This run uses the IHP SG13G2 PDK with a modified .lib file. The gates' delay, capacitance and power values were changed, so the results differ from those of the original IHP SG13G2. The other PDK files (.lef, .gds, wire RC) are unchanged.

File: src/rtl/move_command_gen.sv
// 2048 input front end: synchronises and debounces the five push buttons and emits one-hot, fixed-length command pulses.
// Define MOVE_CMD_DEBOUNCE_EN to build the per-button debounce counters; otherwise the synchronised level is used directly.
module move_command_gen #(
    parameter int DEBOUNCE_CYCLES = 500000,
    parameter int PULSE_LEN       = 4
) (
    input  logic       clk,
    input  logic       rst_n,
    input  logic [4:0] btn_n,
    input  logic       win_output,
    input  logic       lose_output,
    output logic       up_state,
    output logic       down_state,
    output logic       left_state,
    output logic       right_state,
    output logic       reset_state,
    output logic       busy
);

    localparam int PW = (PULSE_LEN > 1) ? $clog2(PULSE_LEN) : 1;

    typedef enum logic [1:0] {IDLE, PULSE, RELEASE} state_t;

    if (DEBOUNCE_CYCLES < 1) begin : g_bad_debounce
        $error("DEBOUNCE_CYCLES must be at least 1");
    end
    if (PULSE_LEN < 1) begin : g_bad_pulse
        $error("PULSE_LEN must be at least 1");
    end

    logic [4:0]    sync1;
    logic [4:0]    sync2;
    logic [4:0]    debounced;
    logic [4:0]    pressed;
    logic [4:0]    qualified;
    logic [4:0]    select;
    logic [4:0]    cmd;
    logic          game_over;
    logic [PW-1:0] pulse_cnt;
    state_t        state;

    always_ff @(posedge clk) begin
        if (!rst_n) begin
            sync1 <= 5'h1F;
            sync2 <= 5'h1F;
        end else begin
            sync1 <= btn_n;
            sync2 <= sync1;
        end
    end

`ifdef MOVE_CMD_DEBOUNCE_EN
    localparam int CW = $clog2(DEBOUNCE_CYCLES + 1);

    logic [CW-1:0] deb_cnt [5];

    // The counter only advances while the synchronised level disagrees with the accepted one.
    always_ff @(posedge clk) begin
        if (!rst_n) begin
            debounced <= 5'h1F;
            for (int i = 0; i < 5; i++) begin
                deb_cnt[i] <= '0;
            end
        end else begin
            for (int i = 0; i < 5; i++) begin
                if (sync2[i] != debounced[i]) begin
                    if (deb_cnt[i] == CW'(DEBOUNCE_CYCLES - 1)) begin
                        debounced[i] <= sync2[i];
                        deb_cnt[i]   <= '0;
                    end else begin
                        deb_cnt[i] <= deb_cnt[i] + CW'(1);
                    end
                end else begin
                    deb_cnt[i] <= '0;
                end
            end
        end
    end
`else
    assign debounced = sync2;
`endif

    assign pressed   = ~debounced;
    assign game_over = win_output | lose_output;

    // Reset is always accepted so a finished game can be restarted.
    always_comb begin
        qualified = pressed & {1'b1, {4{~game_over}}};
        select    = 5'b00000;
        if (qualified[4])      select = 5'b10000;
        else if (qualified[0]) select = 5'b00001;
        else if (qualified[1]) select = 5'b00010;
        else if (qualified[2]) select = 5'b00100;
        else if (qualified[3]) select = 5'b01000;
    end

    always_ff @(posedge clk) begin
        if (!rst_n) begin
            state     <= IDLE;
            cmd       <= 5'b00000;
            busy      <= 1'b0;
            pulse_cnt <= '0;
        end else begin
            case (state)
                IDLE: begin
                    if (|qualified) begin
                        cmd       <= select;
                        busy      <= 1'b1;
                        pulse_cnt <= PW'(PULSE_LEN - 1);
                        state     <= PULSE;
                    end
                end
                PULSE: begin
                    if (pulse_cnt == '0) begin
                        cmd   <= 5'b00000;
                        state <= RELEASE;
                    end else begin
                        pulse_cnt <= pulse_cnt - PW'(1);
                    end
                end
                RELEASE: begin
                    // Waiting for every button makes a held button yield only one command.
                    if (&debounced) begin
                        busy  <= 1'b0;
                        state <= IDLE;
                    end
                end
                default: begin
                    cmd   <= 5'b00000;
                    busy  <= 1'b0;
                    state <= IDLE;
                end
            endcase
        end
    end

    assign up_state    = cmd[0];
    assign down_state  = cmd[1];
    assign left_state  = cmd[2];
    assign right_state = cmd[3];
    assign reset_state = cmd[4];

endmodule

File: config.mk
export PLATFORM = ihp-sg13g2
export DESIGN_NAME = move_command_gen
export DESIGN_NICKNAME = d
export VERILOG_FILES = /design/src/rtl/move_command_gen.sv
export SDC_FILE = /design/constraint.sdc
export NUM_CORES = 1
export LEC_CHECK = 0
export ABC_AREA = 1
export ABC_CLOCK_PERIOD_IN_PS = 800
export BUFFER_PORTS_ARGS = -buffer_cell sg13g2_buf_2
export CAP_MARGIN = 15
export CORE_MARGIN = 20
export CORE_UTILIZATION = 30
export DETAILED_ROUTE_END_ITERATION = 12
export GPL_TIMING_DRIVEN = 0
export LIB_FILES = /design/modified/sg13g2_stdcell_typ_1p20V_25C.lib
export PLACE_DENSITY = 0.59
export SYNTH_ARGS = -nofsm -noshare
export SYNTH_HDL_FRONTEND = slang
export SYNTH_SLANG_ARGS = --single-unit
File: constraint.sdc
create_clock -name clk -period 0.8 [get_ports clk]
set_input_delay 0.08 -clock clk [delete_from_list [all_inputs] [get_ports clk]]
set_output_delay 0.08 -clock clk [all_outputs]
set_load 0.02 [all_outputs]
File: ihp-sg13g2_excerpts/config.mk
# Excerpt of ihp-sg13g2/config.mk
# A value set with ?= is a default, which the design's own settings replace.
export DONT_USE_CELLS += \
sg13g2_lgcp_1 \
sg13g2_sighold \
sg13g2_slgcp_1 \
sg13g2_dfrbp_2
export CORE_MARGIN ?= 17.5
export PLACE_DENSITY ?= 0.65
export MIN_ROUTING_LAYER    ?= Metal2
export MAX_ROUTING_LAYER    ?= Metal5
File: ihp-sg13g2_excerpts/tech.lef
# Excerpt of ihp-sg13g2/lef/sg13g2_tech.lef
LAYER Metal2
  TYPE ROUTING ;
  DIRECTION VERTICAL ;
  PITCH 0.48 ;
  WIDTH 0.20 ;
END Metal2
LAYER Metal3
  TYPE ROUTING ;
  DIRECTION HORIZONTAL ;
  PITCH 0.42 ;
  WIDTH 0.20 ;
END Metal3
LAYER Metal4
  TYPE ROUTING ;
  DIRECTION VERTICAL ;
  PITCH 0.48 ;
  WIDTH 0.20 ;
END Metal4
LAYER Metal5
  TYPE ROUTING ;
  DIRECTION HORIZONTAL ;
  PITCH 0.42 ;
  WIDTH 0.20 ;
END Metal5
# Excerpt of ihp-sg13g2/lef/sg13g2_stdcell.lef
SITE CoreSite
  CLASS CORE ;
  SIZE 0.48 BY 3.78 ;
END CoreSite
File: ihp-sg13g2_excerpts/setRC.tcl
# Excerpt of ihp-sg13g2/setRC.tcl
# Resistance in kohm and capacitance in pF, per um of wire. Final timing uses extracted values instead.
set_layer_rc -layer Metal2 -resistance 2.53519E-03 -capacitance 1.69121E-04
set_layer_rc -layer Metal3 -resistance 1.54329E-03 -capacitance 1.82832E-04
set_layer_rc -layer Metal4 -resistance 6.31424E-04 -capacitance 1.66454E-04
set_layer_rc -layer Metal5 -resistance 6.84051E-04 -capacitance 8.57431E-05
set_wire_rc -signal -resistance 2.07259E-03 -capacitance 1.73072E-04
set_wire_rc -clock -resistance 2.48603E-03 -capacitance 1.44812E-04
File: ihp-sg13g2_excerpts/modified/cells.lib
/* modified .lib (not the original values) */
/* Excerpt of the modified library that the flow read. It holds, for a selection of cell families,
   the type with the most total area after synthesis of the first run. Some cells of the worst setup
   path after synthesis of the first run are included. Some of that path's arcs have their delay
   table, with only the index points near the path's slews and loads. The other tables are samples,
   cut to their first index points. Everything else is left out. */
/* /design/modified/sg13g2_stdcell_typ_1p20V_25C.lib (modified) */
library (sg13g2_stdcell_typ_1p20V_25C) {
  delay_model : table_lookup;
  capacitive_load_unit (1,pf);
  leakage_power_unit : "1pW";
  time_unit : "1ns";
  voltage_unit : "1V";
  input_threshold_pct_fall : 50;
  input_threshold_pct_rise : 50;
  nom_voltage : 1.2;
  output_threshold_pct_fall : 50;
  output_threshold_pct_rise : 50;
  slew_lower_threshold_pct_fall : 20;
  slew_lower_threshold_pct_rise : 20;
  slew_upper_threshold_pct_fall : 80;
  slew_upper_threshold_pct_rise : 80;
  power_lut_template (POWER_7x7ds1) {
    variable_1 : input_transition_time;
    variable_2 : total_output_net_capacitance;
  }
  lu_table_template (TIMING_DELAY_7x7ds1) {
    variable_1 : input_net_transition;
    variable_2 : total_output_net_capacitance;
  }
  power_lut_template (passive_POWER_7x1ds1) {
    variable_1 : input_transition_time;
  }
  cell (sg13g2_a21oi_1) {
    area : 9.072;
    cell_leakage_power : 72.1205;
    pin (Y) {
      direction : "output";
      function : "!((A1*A2)+B1)";
      max_capacitance : 0.3;
      timing () {
        related_pin : "A1";
        timing_sense : negative_unate;
        timing_type : combinational;
        cell_rise (TIMING_DELAY_7x7ds1) {
          index_1 ("0.0186, 0.0966, 0.174");
          index_2 ("0.001, 0.0234, 0.039");
          values ( \
            "0.0440956, 0.167981, 0.252612", \
            "0.0682889, 0.198492, 0.283522", \
            "0.0815324, 0.224145, 0.310256" \
          );
        }
      }
    }
    pin (A1) {
      direction : "input";
      capacitance : 0.00334545;
    }
    pin (A2) {
      direction : "input";
      capacitance : 0.00338493;
    }
    pin (B1) {
      direction : "input";
      capacitance : 0.0031949;
    }
  }
  cell (sg13g2_and2_1) {
    area : 9.072;
    cell_leakage_power : 74.3094;
    pin (X) {
      direction : "output";
      function : "(A*B)";
      max_capacitance : 0.3;
      timing () {
        related_pin : "A";
        timing_sense : positive_unate;
        timing_type : combinational;
        cell_rise (TIMING_DELAY_7x7ds1) {
          index_1 ("0.0186, 0.0966, 0.174");
          index_2 ("0.001, 0.0234");
          values ( \
            "0.0437563, 0.0891541", \
            "0.0650016, 0.111042", \
            "0.0789433, 0.125529" \
          );
        }
      }
    }
    pin (A) {
      direction : "input";
      capacitance : 0.00310192;
    }
    pin (B) {
      direction : "input";
      capacitance : 0.00309407;
    }
  }
  cell (sg13g2_buf_1) {
    area : 7.2576;
    cell_leakage_power : 47.4363;
    pin (X) {
      direction : "output";
      function : "A";
      max_capacitance : 0.3;
      timing () {
        related_pin : "A";
        timing_sense : positive_unate;
        timing_type : combinational;
        cell_rise (TIMING_DELAY_7x7ds1) {
          index_1 ("0.0186, 0.0966");
          index_2 ("0.001, 0.0234, 0.039");
          values ( \
            "0.0323056, 0.0749548, 0.103279", \
            "0.0539333, 0.0969982, 0.125369" \
          );
        }
      }
    }
    pin (A) {
      direction : "input";
      capacitance : 0.00210495;
    }
  }
  cell (sg13g2_dfrbpq_1) {
    area : 48.9888;
    cell_leakage_power : 377.782;
    pin (Q) {
      direction : "output";
      function : "IQ";
      max_capacitance : 0.3;
      timing () {
        related_pin : "CLK";
        timing_sense : non_unate;
        timing_type : rising_edge;
        cell_rise (TIMING_DELAY_7x7ds1) {
          index_1 ("0.0186, 0.0966, 0.174");
          index_2 ("0.001, 0.0234, 0.039");
          values ( \
            "0.0953503, 0.135149, 0.161572", \
            "0.118269, 0.158418, 0.184912", \
            "0.133927, 0.174003, 0.200489" \
          );
        }
      }
    }
    pin (CLK) {
      direction : "input";
      capacitance : 0.00296356;
      internal_power () {
        rise_power (passive_POWER_7x1ds1) {
          index_1 ("0.0186, 0.0966, 0.174");
          values ( \
            "0.00574434, 0.00554346, 0.00555719" \
          );
        }
      }
    }
    pin (D) {
      direction : "input";
      capacitance : 0.00151899;
    }
    pin (RESET_B) {
      direction : "input";
      capacitance : 0.00544273;
    }
    ff (IQ,IQN) {
      clear : "RESET_B'";
      clocked_on : "CLK";
      next_state : "D";
    }
  }
  cell (sg13g2_inv_1) {
    area : 5.4432;
    cell_leakage_power : 24.5712;
    pin (Y) {
      direction : "output";
      function : "!(A)";
      max_capacitance : 0.3;
      timing () {
        related_pin : "A";
        timing_sense : negative_unate;
        timing_type : combinational;
        cell_rise (TIMING_DELAY_7x7ds1) {
          index_1 ("0.0186, 0.0966, 0.174");
          index_2 ("0.001, 0.0234, 0.039");
          values ( \
            "0.0178913, 0.0738603, 0.111479", \
            "0.0346551, 0.11082, 0.149938", \
            "0.0430296, 0.140096, 0.183776" \
          );
        }
      }
    }
    pin (A) {
      direction : "input";
      capacitance : 0.0030395;
    }
  }
  cell (sg13g2_nand2_2) {
    area : 10.8864;
    pin (Y) {
      direction : "output";
      function : "!(A*B)";
      max_capacitance : 0.6;
      timing () {
        related_pin : "A";
        timing_sense : negative_unate;
        timing_type : combinational;
        cell_fall (TIMING_DELAY_7x7ds1) {
          index_1 ("0.0186, 0.0966, 0.174");
          index_2 ("0.001, 0.0468, 0.078");
          values ( \
            "0.0260935, 0.120778, 0.183286", \
            "0.0457443, 0.159692, 0.22296", \
            "0.0568318, 0.193492, 0.260641" \
          );
        }
      }
    }
    pin (A) {
      direction : "input";
      capacitance : 0.00609487;
    }
    pin (B) {
      direction : "input";
      capacitance : 0.00622731;
    }
  }
  cell (sg13g2_nand2b_1) {
    area : 9.072;
    cell_leakage_power : 57.8781;
    pin (Y) {
      direction : "output";
      function : "!(!A_N*B)";
      max_capacitance : 0.3;
      internal_power () {
        related_pin : "B";
        rise_power (POWER_7x7ds1) {
          index_1 ("0.0186, 0.0966");
          index_2 ("0.001, 0.0234");
          values ( \
            "0.00105928, 0.00113867", \
            "0.000984272, 0.00107028" \
          );
        }
      }
    }
    pin (A_N) {
      direction : "input";
      capacitance : 0.00244398;
    }
    pin (B) {
      direction : "input";
      capacitance : 0.00329765;
    }
  }
  cell (sg13g2_nor2_1) {
    area : 7.2576;
    cell_leakage_power : 55.5587;
    pin (Y) {
      direction : "output";
      function : "!(A+B)";
      max_capacitance : 0.3;
      internal_power () {
        related_pin : "B";
        rise_power (POWER_7x7ds1) {
          index_1 ("0.0186, 0.0966, 0.174");
          index_2 ("0.001, 0.0234");
          values ( \
            "0.00150292, 0.00178403", \
            "0.00144679, 0.0016136", \
            "0.00155047, 0.00159872" \
          );
        }
      }
    }
    pin (A) {
      direction : "input";
      capacitance : 0.00352719;
    }
    pin (B) {
      direction : "input";
      capacitance : 0.00338611;
    }
  }
  cell (sg13g2_nor2b_1) {
    area : 9.072;
    pin (Y) {
      direction : "output";
      function : "!(A+!B_N)";
      max_capacitance : 0.3;
      timing () {
        related_pin : "B_N";
        timing_sense : positive_unate;
        timing_type : combinational;
        cell_rise (TIMING_DELAY_7x7ds1) {
          index_1 ("0.0966, 0.174");
          index_2 ("0.001, 0.0234");
          values ( \
            "0.0864518, 0.194328", \
            "0.104131, 0.212155" \
          );
        }
      }
    }
    pin (A) {
      direction : "input";
      capacitance : 0.00339124;
    }
    pin (B_N) {
      direction : "input";
      capacitance : 0.00262848;
    }
  }
  cell (sg13g2_o21ai_1) {
    area : 9.072;
    cell_leakage_power : 51.9224;
    pin (Y) {
      direction : "output";
      function : "!((A1+A2)*B1)";
      max_capacitance : 0.3;
      timing () {
        related_pin : "A2";
        timing_sense : negative_unate;
        timing_type : combinational;
        cell_rise (TIMING_DELAY_7x7ds1) {
          index_1 ("0.0186, 0.0966");
          index_2 ("0.001, 0.0234, 0.039");
          values ( \
            "0.0485416, 0.179582, 0.268701", \
            "0.0729548, 0.209153, 0.298564" \
          );
        }
      }
    }
    pin (A1) {
      direction : "input";
      capacitance : 0.0034727;
    }
    pin (A2) {
      direction : "input";
      capacitance : 0.00344082;
    }
    pin (B1) {
      direction : "input";
      capacitance : 0.00330592;
    }
  }
  cell (sg13g2_tiehi) {
    area : 7.2576;
    cell_leakage_power : 29.6137;
    pin (L_HI) {
      direction : "output";
      function : "1";
    }
  }
}
# results with the modified .lib
# Word level (Yosys, flattened, before mapping)
# Cells that the tools add are included.
dict set report word_totals {
  wordCells 46
  regBits 20
}
dict set report op_classes {
  n_eq_ne 6
  n_bitwise 6
  n_mux 18
  n_reduce_logical 9
  n_addsub 1
}
# operator n
set op_table {}
lappend op_table {{$mux W4} 4}
lappend op_table {{$mux W5} 3}
lappend op_table {{$pmux W5 S3} 1}
lappend op_table {{$reduce_and A3 Y1} 4}
lappend op_table {{$mux W2} 5}
lappend op_table {{$ne A2 B2 Y1 const B} 4}
lappend op_table {{$pmux W2 S3} 1}
lappend op_table {{$and A5 B5 Y5} 1}
lappend op_table {{$not A5 Y5} 1}
lappend op_table {{$reduce_and A5 Y1} 1}
lappend op_table {{$reduce_or A5 Y1} 1}
lappend op_table {{$logic_not A2 Y1} 2}
lappend op_table {{$pmux W2 S2} 1}
lappend op_table {{$not A1 Y1} 3}
lappend op_table {{$pmux W1 S3} 1}
lappend op_table {{$eq A2 B1 Y1 const B} 1}
lappend op_table {{$eq A2 B2 Y1 const B} 1}
lappend op_table {{$mux W1} 2}
lappend op_table {{$reduce_bool A2 Y1} 1}
lappend op_table {{$sub A2 B1 Y2 const B} 1}
lappend op_table {{$or A1 B1 Y1} 1}

# Longest topological paths before layout
# Gate-level depths: netlist of the first run.
dict set report depth {
  depth_word 10
  ltp_mapped 9
  mapped_depth_nobuf 9
}

# Worst setup path after synthesis of the first run
# Ideal clock, no wire load.
dict set report synth_path {
  kind {register -> register}
  startpoint {register sync2[4] (netlist: debounced[4])}
  endpoint {register busy}
  path_stages_with_launch 7
  arrival_ps 520
  required_time_ps 729
  setup_slack_ps 210
  synth_period_minus_slack_ps 590
  path_cell_list {dfrbpq_1 > nand2_2 > nor2_2 > nor2_2 > o21ai_1 > nor2b_1 > nor2b_1}
}
dict set report synth_between {
  elab_chain_len 5
}
# element line_no
set synth_lines {}
lappend synth_lines {{from (decl)} 32} ;# logic [4:0] sync2;
lappend synth_lines {{from (signal assigned)} 48} ;# sync2 <= sync1;
lappend synth_lines {{$not A5 Y5} 83} ;# assign pressed = ~debounced;
lappend synth_lines {{$and A5 B5 Y5} 88} ;# qualified = pressed & {1'b1, {4{~game_over}}};
lappend synth_lines {{$reduce_or A5 Y1} 106} ;# if (|qualified) begin
lappend synth_lines {{$ne A2 B2 Y1 (no source line)} -}
lappend synth_lines {{$reduce_and A3 Y1 (no source line) *} -}
lappend synth_lines {{to (signal assigned)} 101} ;# busy <= 1'b0;
lappend synth_lines {{to (signal assigned)} 108} ;# busy <= 1'b1;
lappend synth_lines {{to (signal assigned)} 124} ;# busy <= 1'b0;
lappend synth_lines {{to (decl)} 17} ;# output logic busy
# Every way passes the cells marked *; elsewhere a longest branch is shown, timed or not.
# A chain may end at the register's enable or synchronous reset.

# Worst setup path after layout of the first run
# Same ends and word-level chain as after synthesis.

# Use of the excerpt's cells after synthesis of the first run
# lib_cell n total_area_um2
set synth_cell_usage {}
lappend synth_cell_usage {dfrbpq_1 20 979.8}
lappend synth_cell_usage {nor2_1 15 108.9}
lappend synth_cell_usage {nand2b_1 10 90.7}
lappend synth_cell_usage {nor2b_1 8 72.6}
lappend synth_cell_usage {a21oi_1 5 45.4}
lappend synth_cell_usage {o21ai_1 4 36.3}
lappend synth_cell_usage {inv_1 5 27.2}
lappend synth_cell_usage {nand2_2 1 10.9}
lappend synth_cell_usage {and2_1 1 9.1}
lappend synth_cell_usage {buf_1 1 7.3}
lappend synth_cell_usage {tiehi 1 7.3}
lappend synth_cell_usage {{other types (10)} 20 208.7}
lappend synth_cell_usage {total 91 1603.9}

# Worst setup path after synthesis of the first run, arc by arc
# Ideal clock, no wire load.
dict set report synth_launch {
  kind {register -> register}
  launch_clock_arrival_ns 0.0000
}
# lib_cell pins edges input_transition_ns fanout output_load_pF cell_delay_ns t_out_ns
set synth_path_arcs {}
lappend synth_path_arcs {dfrbpq_1 {CLK -> Q} {rise -> rise} 0.0000 3 0.0128 0.1108 0.1108}
lappend synth_path_arcs {nand2_2 {A -> Y} {rise -> fall} 0.0381 4 0.0171 0.0660 0.1768}
lappend synth_path_arcs {nor2_2 {A -> Y} {fall -> rise} 0.0609 1 0.0067 0.0574 0.2341}
lappend synth_path_arcs {nor2_2 {B -> Y} {rise -> fall} 0.0412 3 0.0128 0.0353 0.2694}
lappend synth_path_arcs {o21ai_1 {A2 -> Y} {fall -> rise} 0.0281 4 0.0126 0.1197 0.3892}
lappend synth_path_arcs {nor2b_1 {B_N -> Y} {rise -> rise} 0.1321 1 0.0035 0.1065 0.4957}
lappend synth_path_arcs {nor2b_1 {A -> Y} {rise -> fall} 0.0402 1 0.0015 0.0239 0.5196}
dict set report synth_path_end {
  arrival_ns 0.5196
  required_time_ns 0.7292
  setup_slack_ns 0.2096
}

# results with the modified .lib
==> results_dict.tcl, run 1 <==
set metrics [dict create \
    initial_core_util_pct 32.3 \
    min_to "sync1[1]" \
    nWellTaps 0 \
    yosysUniqueCellTypes 21 \
    synth_warnings 1 \
    die_area_um2 12800 \
    crit_path_start_kind "flip-flop" \
    irDropWorstVdd_mv 3.98 \
    r2r_cells 6 \
    synth_top_area_cell "dfrbpq_1" \
    cpLargestDelayFamily "simple AND/OR/NAND/NOR gates" \
    cts_tree "built" \
    die_x_um 113 \
    drv_fanout 0 \
    maxSlewHeadroom_pct 92.7 \
    yosysMostFrequentCell "dfrbpq_1" \
    critPathCaptureType "flip-flop" \
    dr_wl_metal3_um 887 \
    final_max_slew_viol_count 0 \
    via_per_inst 4.54 \
    max_stage_delay_ps 160 \
    p_leak_nw 102 \
    tightestPinTransition_ps 182 \
    first_global_vias 633 \
    power.share.clock_pct 30.9 \
    powerDensity_nw_per_um2 651 \
    clkTransAtPathRegs_ps 30 \
    firstDrtPassIters 4 \
    cts_buffer_depth 2 \
    pwr-share-comb_pct 11.3 \
    synth-seq-cells 20 \
    hold_buffers 0 \
    skew_ps 1.03 \
    total_power_mw 1.27 \
    switching_share_pct 25.7 \
    drc 0 \
    core_area_um2 4960 \
    place_hpwl_um 1660 \
    critPathBufInv 0 \
    crit_path_max_fanout 4 \
    min_path_cells 2 \
    whs_ps 83.1 \
    chipHeight_um 113 \
    dr_total_vias 590 \
    drt_wl_total_um 2140 \
    synth.top_cell.area_share_pct 61.1 \
    diodes 0 \
    wl_per_cell_um 16.5 \
    fin_setup_tns_ps 0 \
    clk_latency_ps 110 \
    drive_gt1_share_pct 23.1 \
    arrival_ps 730 \
    rrSetupSlack_ps 110 \
    reg2reg_to "busy" \
    fin_nets 141 \
    grt_pass1_wl_um 3660 \
    max_freq_ghz 1.46 \
    synthCells 91 \
    grt_overflow_total 0 \
    fp-row-count 18 \
    wl_metal4_um 32 \
    cts_setup_buffers 0 \
    cp_slowest_cell "o21ai_1" \
    outcome "finished clean" \
    gp_congestion 0.483 \
    path_class "flip-flop to flip-flop" \
    synth_area_um2 1600 \
    p_sw_mw 0.327 \
    seq_power_share_pct 57.7 \
    finalCritPeriodShare_pct 85.8 \
    multi_input_area_um2 575 \
    antenna_found_initial 0 \
    critical_path_required_ps 850 \
    hold_path.class "primary input to flip-flop" \
    grt_max_degree 9 \
    wl_metal2_um 1220 \
    synthTopCellsByArea "dfrbpq_1 61%, nor2_1 6.8%, nand2b_1 5.7%, nor2b_1 4.5%, nor2_2 4.1%" \
    final-hold-violation-count 0 \
    final_area_um2 1950 \
    internal_power_mw 0.942 \
    cap_viol_max_count 0 \
    setup_viol 0 \
    ys_seq_area_share_pct 61.1 \
    cp_cell_sequence "nand2_2 > nor2_2 > nor2_2 > o21ai_1 > nor2b_1 > nor2b_1" \
    port_buffers 14 \
    fin_crit_ps 686 \
    cts_resized 0 \
    fill_cells 321 \
    rsz0062_at_grt "false" \
    cts-buffers-inserted 5 \
    cts.sinks 20 \
    drt_iter0_markers 23 \
    syn_to_final_growth_pct 21.5 \
    placed_area_um2 1880 \
    htree_levels 2 \
    seq_area_um2 980 \
    ant_nets 0 \
    min_from "btn_n[1]" \
    ios 15 \
    avgSynthCellArea_um2 17.6 \
    netlist_top_cells_count "20 x dfrbpq_1, 15 x nor2_1, 10 x nand2b_1, 8 x nor2b_1, 6 x nor2_2" \
    grt_usage_pct 2.77 \
    synthFlopType "dfrbpq_1" \
    r2r_start "debounced[4]" \
    root_buffer "buf_4" \
]
==> metrics by stage <==
step	utilization, %	worst slack, ps	instances
finish	39.3	114	130
CTS	39.3	114	130
detailed placement	37.8	121	125
global placement	37.6	142	124
floorplan	-	210	110
global route	39.3	36.7	130
==> registers in the layout (all words and copies together) (netlist names) <==
| name | flops |
|---|---|
| busy | 1 |
| pulse_cnt | 2 |
| state | 2 |
| cmd | 5 |
| sync1 | 5 |
| debounced | 5 |
==> layout make-up <==
class | count | area share [%]
repair buffers | 15 | 6.89
flip-flops and latches | 20 | 50.3
tie cells | 20 | 7.45
multi-input cells | 63 | 29.5
plain buffers | 1 | 0.372
clock buffers | 5 | 3.72
inverters | 6 | 1.77
==> how the worst max path moves through the flow <==
stage,from,to,slack [ps],cells past startpoint
after floorplan,debounced[4],busy,210,6
after global placement,win_output,cmd[0],140,9
after detailed placement,debounced[4],busy,120,6
after CTS,debounced[4],busy,110,6
after global routing,state[0],cmd[1],40,7
final,debounced[4],busy,110,6
==> worst register-to-register path, delay by kind of cell (launching register included) <==
family	cells	stage delay, ps
DFF	1	120
AOI/OAI and AO/OA	1	160
and+or+nand+nor	5	330
==> placed cells by master, fill, tap and decap left out, drive strengths merged <==
| master | count |
|---|---|
| dfrbpq | 20 |
| a21o | 1 |
| nand2 | 6 |
| nand2b | 11 |
| buf | 21 |
| nor2 | 21 |
| o21ai | 4 |
| nor4 | 2 |
| and2 | 1 |
| nor2b | 9 |
| nand3b | 1 |
| tiehi | 20 |
| a21oi | 5 |
| inv | 6 |
| nor3 | 2 |
==> cell families after synthesis <==
kind of cell	synth area share (%)
AO/OA/AOI/OAI	5.88
buffers and inverters	2.60
flip-flops	61.1
other	0.452
AND/OR/NAND/NOR	30.0
==> power by group through the flow <==
stage | clock, mW | combinational (mW) | sequential (mW)
finish | 0.392 | 0.144 | 0.733
global route | 0.452 | 0.166 | 0.736
CTS | 0.417 | 0.145 | 0.733
detailed placement | 0 | 0.145 | 0.737
global placement | 0 | 0.141 | 0.736
floorplan | 0 | 0.0932 | 0.743
==> routing by layer <==
metal / GRT usage (%) / part of all wire [%] / vias to the layer above
Metal2: 7.26 / 57 / 226
Metal1: - / - / 362
Metal5: 0 / 0 / -
Metal3: 4.21 / 41 / 2
Metal4: 0 / 1.5 / 0
Note: power is estimated with default switching activity, not from simulation.
==> inputs of run 2 (changes only) <==
--- a/config.mk
+++ b/config.mk
@@ -13,6 +13,7 @@
 export CORE_UTILIZATION = 30
 export DETAILED_ROUTE_END_ITERATION = 12
 export GPL_TIMING_DRIVEN = 0
+export HOLD_SLACK_MARGIN = 0.12
 export LIB_FILES = /design/modified/sg13g2_stdcell_typ_1p20V_25C.lib
 export PLACE_DENSITY = 0.59
 export SYNTH_ARGS = -nofsm -noshare
# results with the modified .lib
==> results_dict.tcl, run 2 (synthesis gave the netlist of run 1 again) <==
set metrics [dict create \
    final_cell_mix "20 x dfrbpq_1, 20 x tiehi, 15 x nor2_1" \
    hold_buffers 6 \
    root_buffer "buf_4" \
    maxSlewHeadroom_pct 92.7 \
    total_power_mw 1.28 \
    cts_buffer_depth 2 \
    max_freq_ghz 1.46 \
    setup_viol 0 \
    htree_levels 2 \
    finalCritPeriodShare_pct 85.7 \
    antenna_found_initial 0 \
    port_buffers 14 \
    first_global_vias 643 \
    rrSetupSlack_ps 110 \
    core_area_um2 4960 \
    rsz0062_at_grt "false" \
    clk_latency_ps 110 \
    tightestPinTransition_ps 182 \
    diodes 0 \
    cts_resized 0 \
    firstDrtPassIters 2 \
    irDropWorstVdd_mv 3.53 \
    critical_path_required_ps 850 \
    final_area_um2 2050 \
    cap_viol_max_count 0 \
    chipHeight_um 113 \
    drt_wl_total_um 2220 \
    critPathCaptureType "flip-flop" \
    crit_path_max_fanout 4 \
    cpLargestDelayFamily "simple AND/OR/NAND/NOR gates" \
    cts_setup_buffers 0 \
    final_cell_count_no_fill 136 \
    p_leak_nw 99.8 \
    nWellTaps 0 \
    critPathBufInv 0 \
    drt_iter0_markers 31 \
    grt_overflow_total 0 \
    drive_gt1_share_pct 22.1 \
    outcome "finished clean" \
    via_per_inst 4.44 \
    die_area_um2 12800 \
    final-hold-violation-count 0 \
    drv_fanout 0 \
    whs_ps 178 \
    hold_path.class "flip-flop to flip-flop" \
    fin_crit_ps 686 \
    cts.sinks 20 \
    clkTransAtPathRegs_ps 30 \
    path_class "flip-flop to flip-flop" \
    syn_to_final_growth_pct 27.6 \
    powerDensity_nw_per_um2 627 \
    grt_usage_pct 2.82 \
    placedCellCount 125 \
    initial_core_util_pct 32.3 \
    arrival_ps 730 \
    fin_nets 147 \
    skew_ps 1.09 \
    crit_path_start_kind "flip-flop" \
    grt_max_degree 9 \
    fp-row-count 18 \
    final_max_slew_viol_count 0 \
    placed_area_um2 1880 \
    cp_slowest_cell "o21ai_1" \
    reg_top3 "cmd: 5 flops, debounced: 5 flops, sync1: 5 flops" \
    cts_tree "built" \
    fin_setup_tns_ps 0 \
    drc 0 \
    cp_cell_sequence "nand2_2 > nor2_2 > nor2_2 > o21ai_1 > nor2b_1 > nor2b_1" \
    dr_total_vias 604 \
    wl_per_cell_um 16.3 \
    ios 15 \
    place_hpwl_um 1660 \
    max_stage_delay_ps 160 \
    die_x_um 113 \
    gp_congestion 0.483 \
    grt_pass1_wl_um 3770 \
    cts-buffers-inserted 5 \
    ant_nets 0 \
]
run 2: cell types whose count changed in the layout (fill, tap and decap cells not counted), sizes merged:
cell	change
dlygate4sd3	+6
run 2: metal layers:
metal / GRT usage, % / up-vias / wire length, um
Metal4: 0 / 0 / 33
Metal5: 0 / - / 0
Metal2: 7.64 / 228 / 1310
Metal1: - / 374 / -
Metal3: 4.09 / 2 / 877
run 2: path summary, 6_finish.rpt:
path / start / to / cells after the start
worst min register to register: sync1[2] / debounced[2] / 1
worst min-delay path: sync1[2] / debounced[2] / 1
worst max-delay path: debounced[4] / busy / 6
worst max register to register: debounced[4] / busy / 6
run 2: final cells by class:
type	count	area, um^2
buffer	1	7.26
tie	20	145
inverter	6	34.5
fill	313	2920
timing repair buffer	21	232
clock buffer	5	72.6
sequential	20	980
multi-input combinational	63	575
run 2: worst reg2reg max path, stage delays in order, from the launching register on:
cell,delay (ps)
dfrbpq_1,120
nand2_2,80
nor2_2,60
nor2_2,40
o21ai_1,160
nor2b_1,120
nor2b_1,30
run 2: per-stage QoR:
| stage | worst slack (ps) | util [%] |
|---|---|---|
| after floorplan | 210 | - |
| after global placement | 142 | 37.6 |
| after detailed placement | 121 | 37.8 |
| after CTS | 114 | 41.2 |
| after global routing | 36.7 | 41.2 |
| final | 114 | 41.2 |
run 2: report_power, final:
group | total, mW | internal, mW | switching (mW)
Sequential | 0.733 | 0.714 | 0.0187
Clock | 0.392 | 0.182 | 0.210
Combinational | 0.158 | 0.0587 | 0.0995
Total | 1.28 | 0.955 | 0.329
==> inputs of run 3 (changes only) <==
--- a/config.mk
+++ b/config.mk
@@ -9,13 +9,13 @@
 export ABC_CLOCK_PERIOD_IN_PS = 800
 export BUFFER_PORTS_ARGS = -buffer_cell sg13g2_buf_2
 export CAP_MARGIN = 15
-export CORE_MARGIN = 20
-export CORE_UTILIZATION = 30
+export CORE_AREA = 20 20 83 86
 export DETAILED_ROUTE_END_ITERATION = 12
+export DIE_AREA = 0 0 103 106
 export GPL_TIMING_DRIVEN = 0
 export HOLD_SLACK_MARGIN = 0.12
 export LIB_FILES = /design/modified/sg13g2_stdcell_typ_1p20V_25C.lib
-export PLACE_DENSITY = 0.59
+export PLACE_DENSITY = 0.73
 export SYNTH_ARGS = -nofsm -noshare
 export SYNTH_HDL_FRONTEND = slang
 export SYNTH_SLANG_ARGS = --single-unit
# results with the modified .lib
==> results_dict.tcl, run 3 (synthesis gave the netlist of run 1 again) <==
set metrics [dict create \
    fp-row-count 16 \
    place_hpwl_um 1590 \
    critPathCaptureType "flip-flop" \
    nWellTaps 0 \
    grt.busiest_layer "Metal2" \
    use_metal4_pct 0 \
    cap_viol_max_count 0 \
    powerDensity_nw_per_um2 587 \
    critical_path_required_ps 850 \
    dr_total_vias 597 \
    fin_setup_tns_ps 0 \
    die_x_um 103 \
    cts_buffer_depth 2 \
    drt_wl_total_um 2040 \
    use_metal3_pct 4.61 \
    diodes 0 \
    die_area_um2 10900 \
    wl_metal2_um 1170 \
    antenna_found_initial 0 \
    max_freq_ghz 1.46 \
    ios 15 \
    critPathBufInv 1 \
    tightestPinTransition_ps 166 \
    cts_setup_buffers 0 \
    irDropWorstVdd_mv 5.67 \
    cts-buffers-inserted 5 \
    r2r_start "state[1]" \
    setup_viol 0 \
    arrival_ps 730 \
    max_stage_delay_ps 120 \
    min_from "sync1[0]" \
    via_per_inst 4.39 \
    clkTransAtPathRegs_ps 40 \
    crit_path_max_fanout 6 \
    clk_latency_ps 120 \
    skew_ps 4.45 \
    reg_top3 "cmd: 5 flops, debounced: 5 flops, sync1: 5 flops" \
    htree_levels 2 \
    fin_crit_ps 687 \
    wl_per_cell_um 15.0 \
    final_core_util_pct 53.5 \
    crit_path_start_kind "flip-flop" \
    grt.metal2_usage_pct 7.63 \
    cp_cell_sequence "nor2_1 > inv_2 > nor3_2 > nor2_2 > nor2b_1 > nor2_1 > nor2_1" \
    syn_to_final_growth_pct 25.9 \
    gp_congestion 0.490 \
    drv_fanout 0 \
    grt_overflow_total 0 \
    maxSlewHeadroom_pct 93.4 \
    root_buffer "buf_2" \
    final-hold-violation-count 0 \
    path_class "flip-flop to flip-flop" \
    whs_ps 177 \
    grt_max_degree 9 \
    drt_iter0_markers 30 \
    grt_pass1_wl_um 3290 \
    cts_tree "built" \
    cpLargestDelayFamily "simple AND/OR/NAND/NOR gates" \
    wl_metal4_um 0 \
    fin_nets 147 \
    firstDrtPassIters 2 \
    outcome "finished clean" \
    final_max_slew_viol_count 0 \
    cts.sinks 20 \
    final_cell_mix "20 x dfrbpq_1, 20 x tiehi, 19 x buf_2" \
    cp_slowest_cell "dfrbpq_1" \
    drive_gt1_share_pct 22.1 \
    crit_start "state[1]" \
    chipHeight_um 106 \
    rsz0062_at_grt "false" \
    hold_path.class "flip-flop to flip-flop" \
    dr_wl_metal3_um 874 \
    grt_usage_pct 2.95 \
    port_buffers 14 \
    crit_top_cell "nor2_1" \
    ant_nets 0 \
    drc 0 \
    initial_core_util_pct 42.5 \
    first_global_vias 604 \
    p_leak_nw 62.2 \
    final_cell_count_no_fill 136 \
    placedCellCount 125 \
    core_area_um2 3770 \
    finalCritPeriodShare_pct 85.9 \
]
-- run 3: cell count changes in the layout (fill, tap and decap cells not counted) --
cell,before,now
buf_4,5,0
buf_2,14,19
-- run 3: power by group --
group	internal, mW	switching [mW]	total [mW]
combinational	0.0587	0.0985	0.157
sequential	0.712	0.0173	0.729
clock	0.0988	0.200	0.299
-- run 3: routing by layer --
metal	up-vias	share of wire (%)
Metal5	-	0
Metal4	0	0
Metal3	0	43
Metal2	223	57
Metal1	374	-
-- run 3: final timing paths --
check / endpoint / slack, ps / depth (start not counted)
worst min register to register: debounced[0] / 180 / 1
worst max register to register: cmd[1] / 110 / 7
worst min-delay path: debounced[0] / 180 / 1
worst max-delay path: cmd[1] / 110 / 7
-- run 3: stage by stage --
stage	setup WS, ps	power, mW	cell area [um^2]
final	113	1.19	2020
after global routing	46.7	1.26	2020
after CTS	113	1.21	2020
after detailed placement	123	0.881	1880
after global placement	146	0.874	1870
after floorplan	210	0.836	1740
-- run 3: worst register-to-register path, delay by kind of cell, from the launching register on --
| family | cells | stage delay, ps |
|---|---|---|
| buffers and inverters | 1 | 80 |
| DFF | 1 | 120 |
| and+or+nand+nor | 6 | 410 |
-- run 3: final cells by class --
type / count / area [um^2]
Buffer: 1 / 7.26
Clock buffer: 5 / 45.4
Fill cell: 226 / 1750
Inverter: 6 / 34.5
Multi-Input combinational cell: 63 / 575
Sequential cell: 20 / 980
Tie cell: 20 / 145
Timing Repair Buffer: 21 / 232
-- run 3: timing repair --
item,4_1_cts,5_1_grt
endpoints found under the hold margin,7,0
resized for setup,0,0
hold buffers,6,0
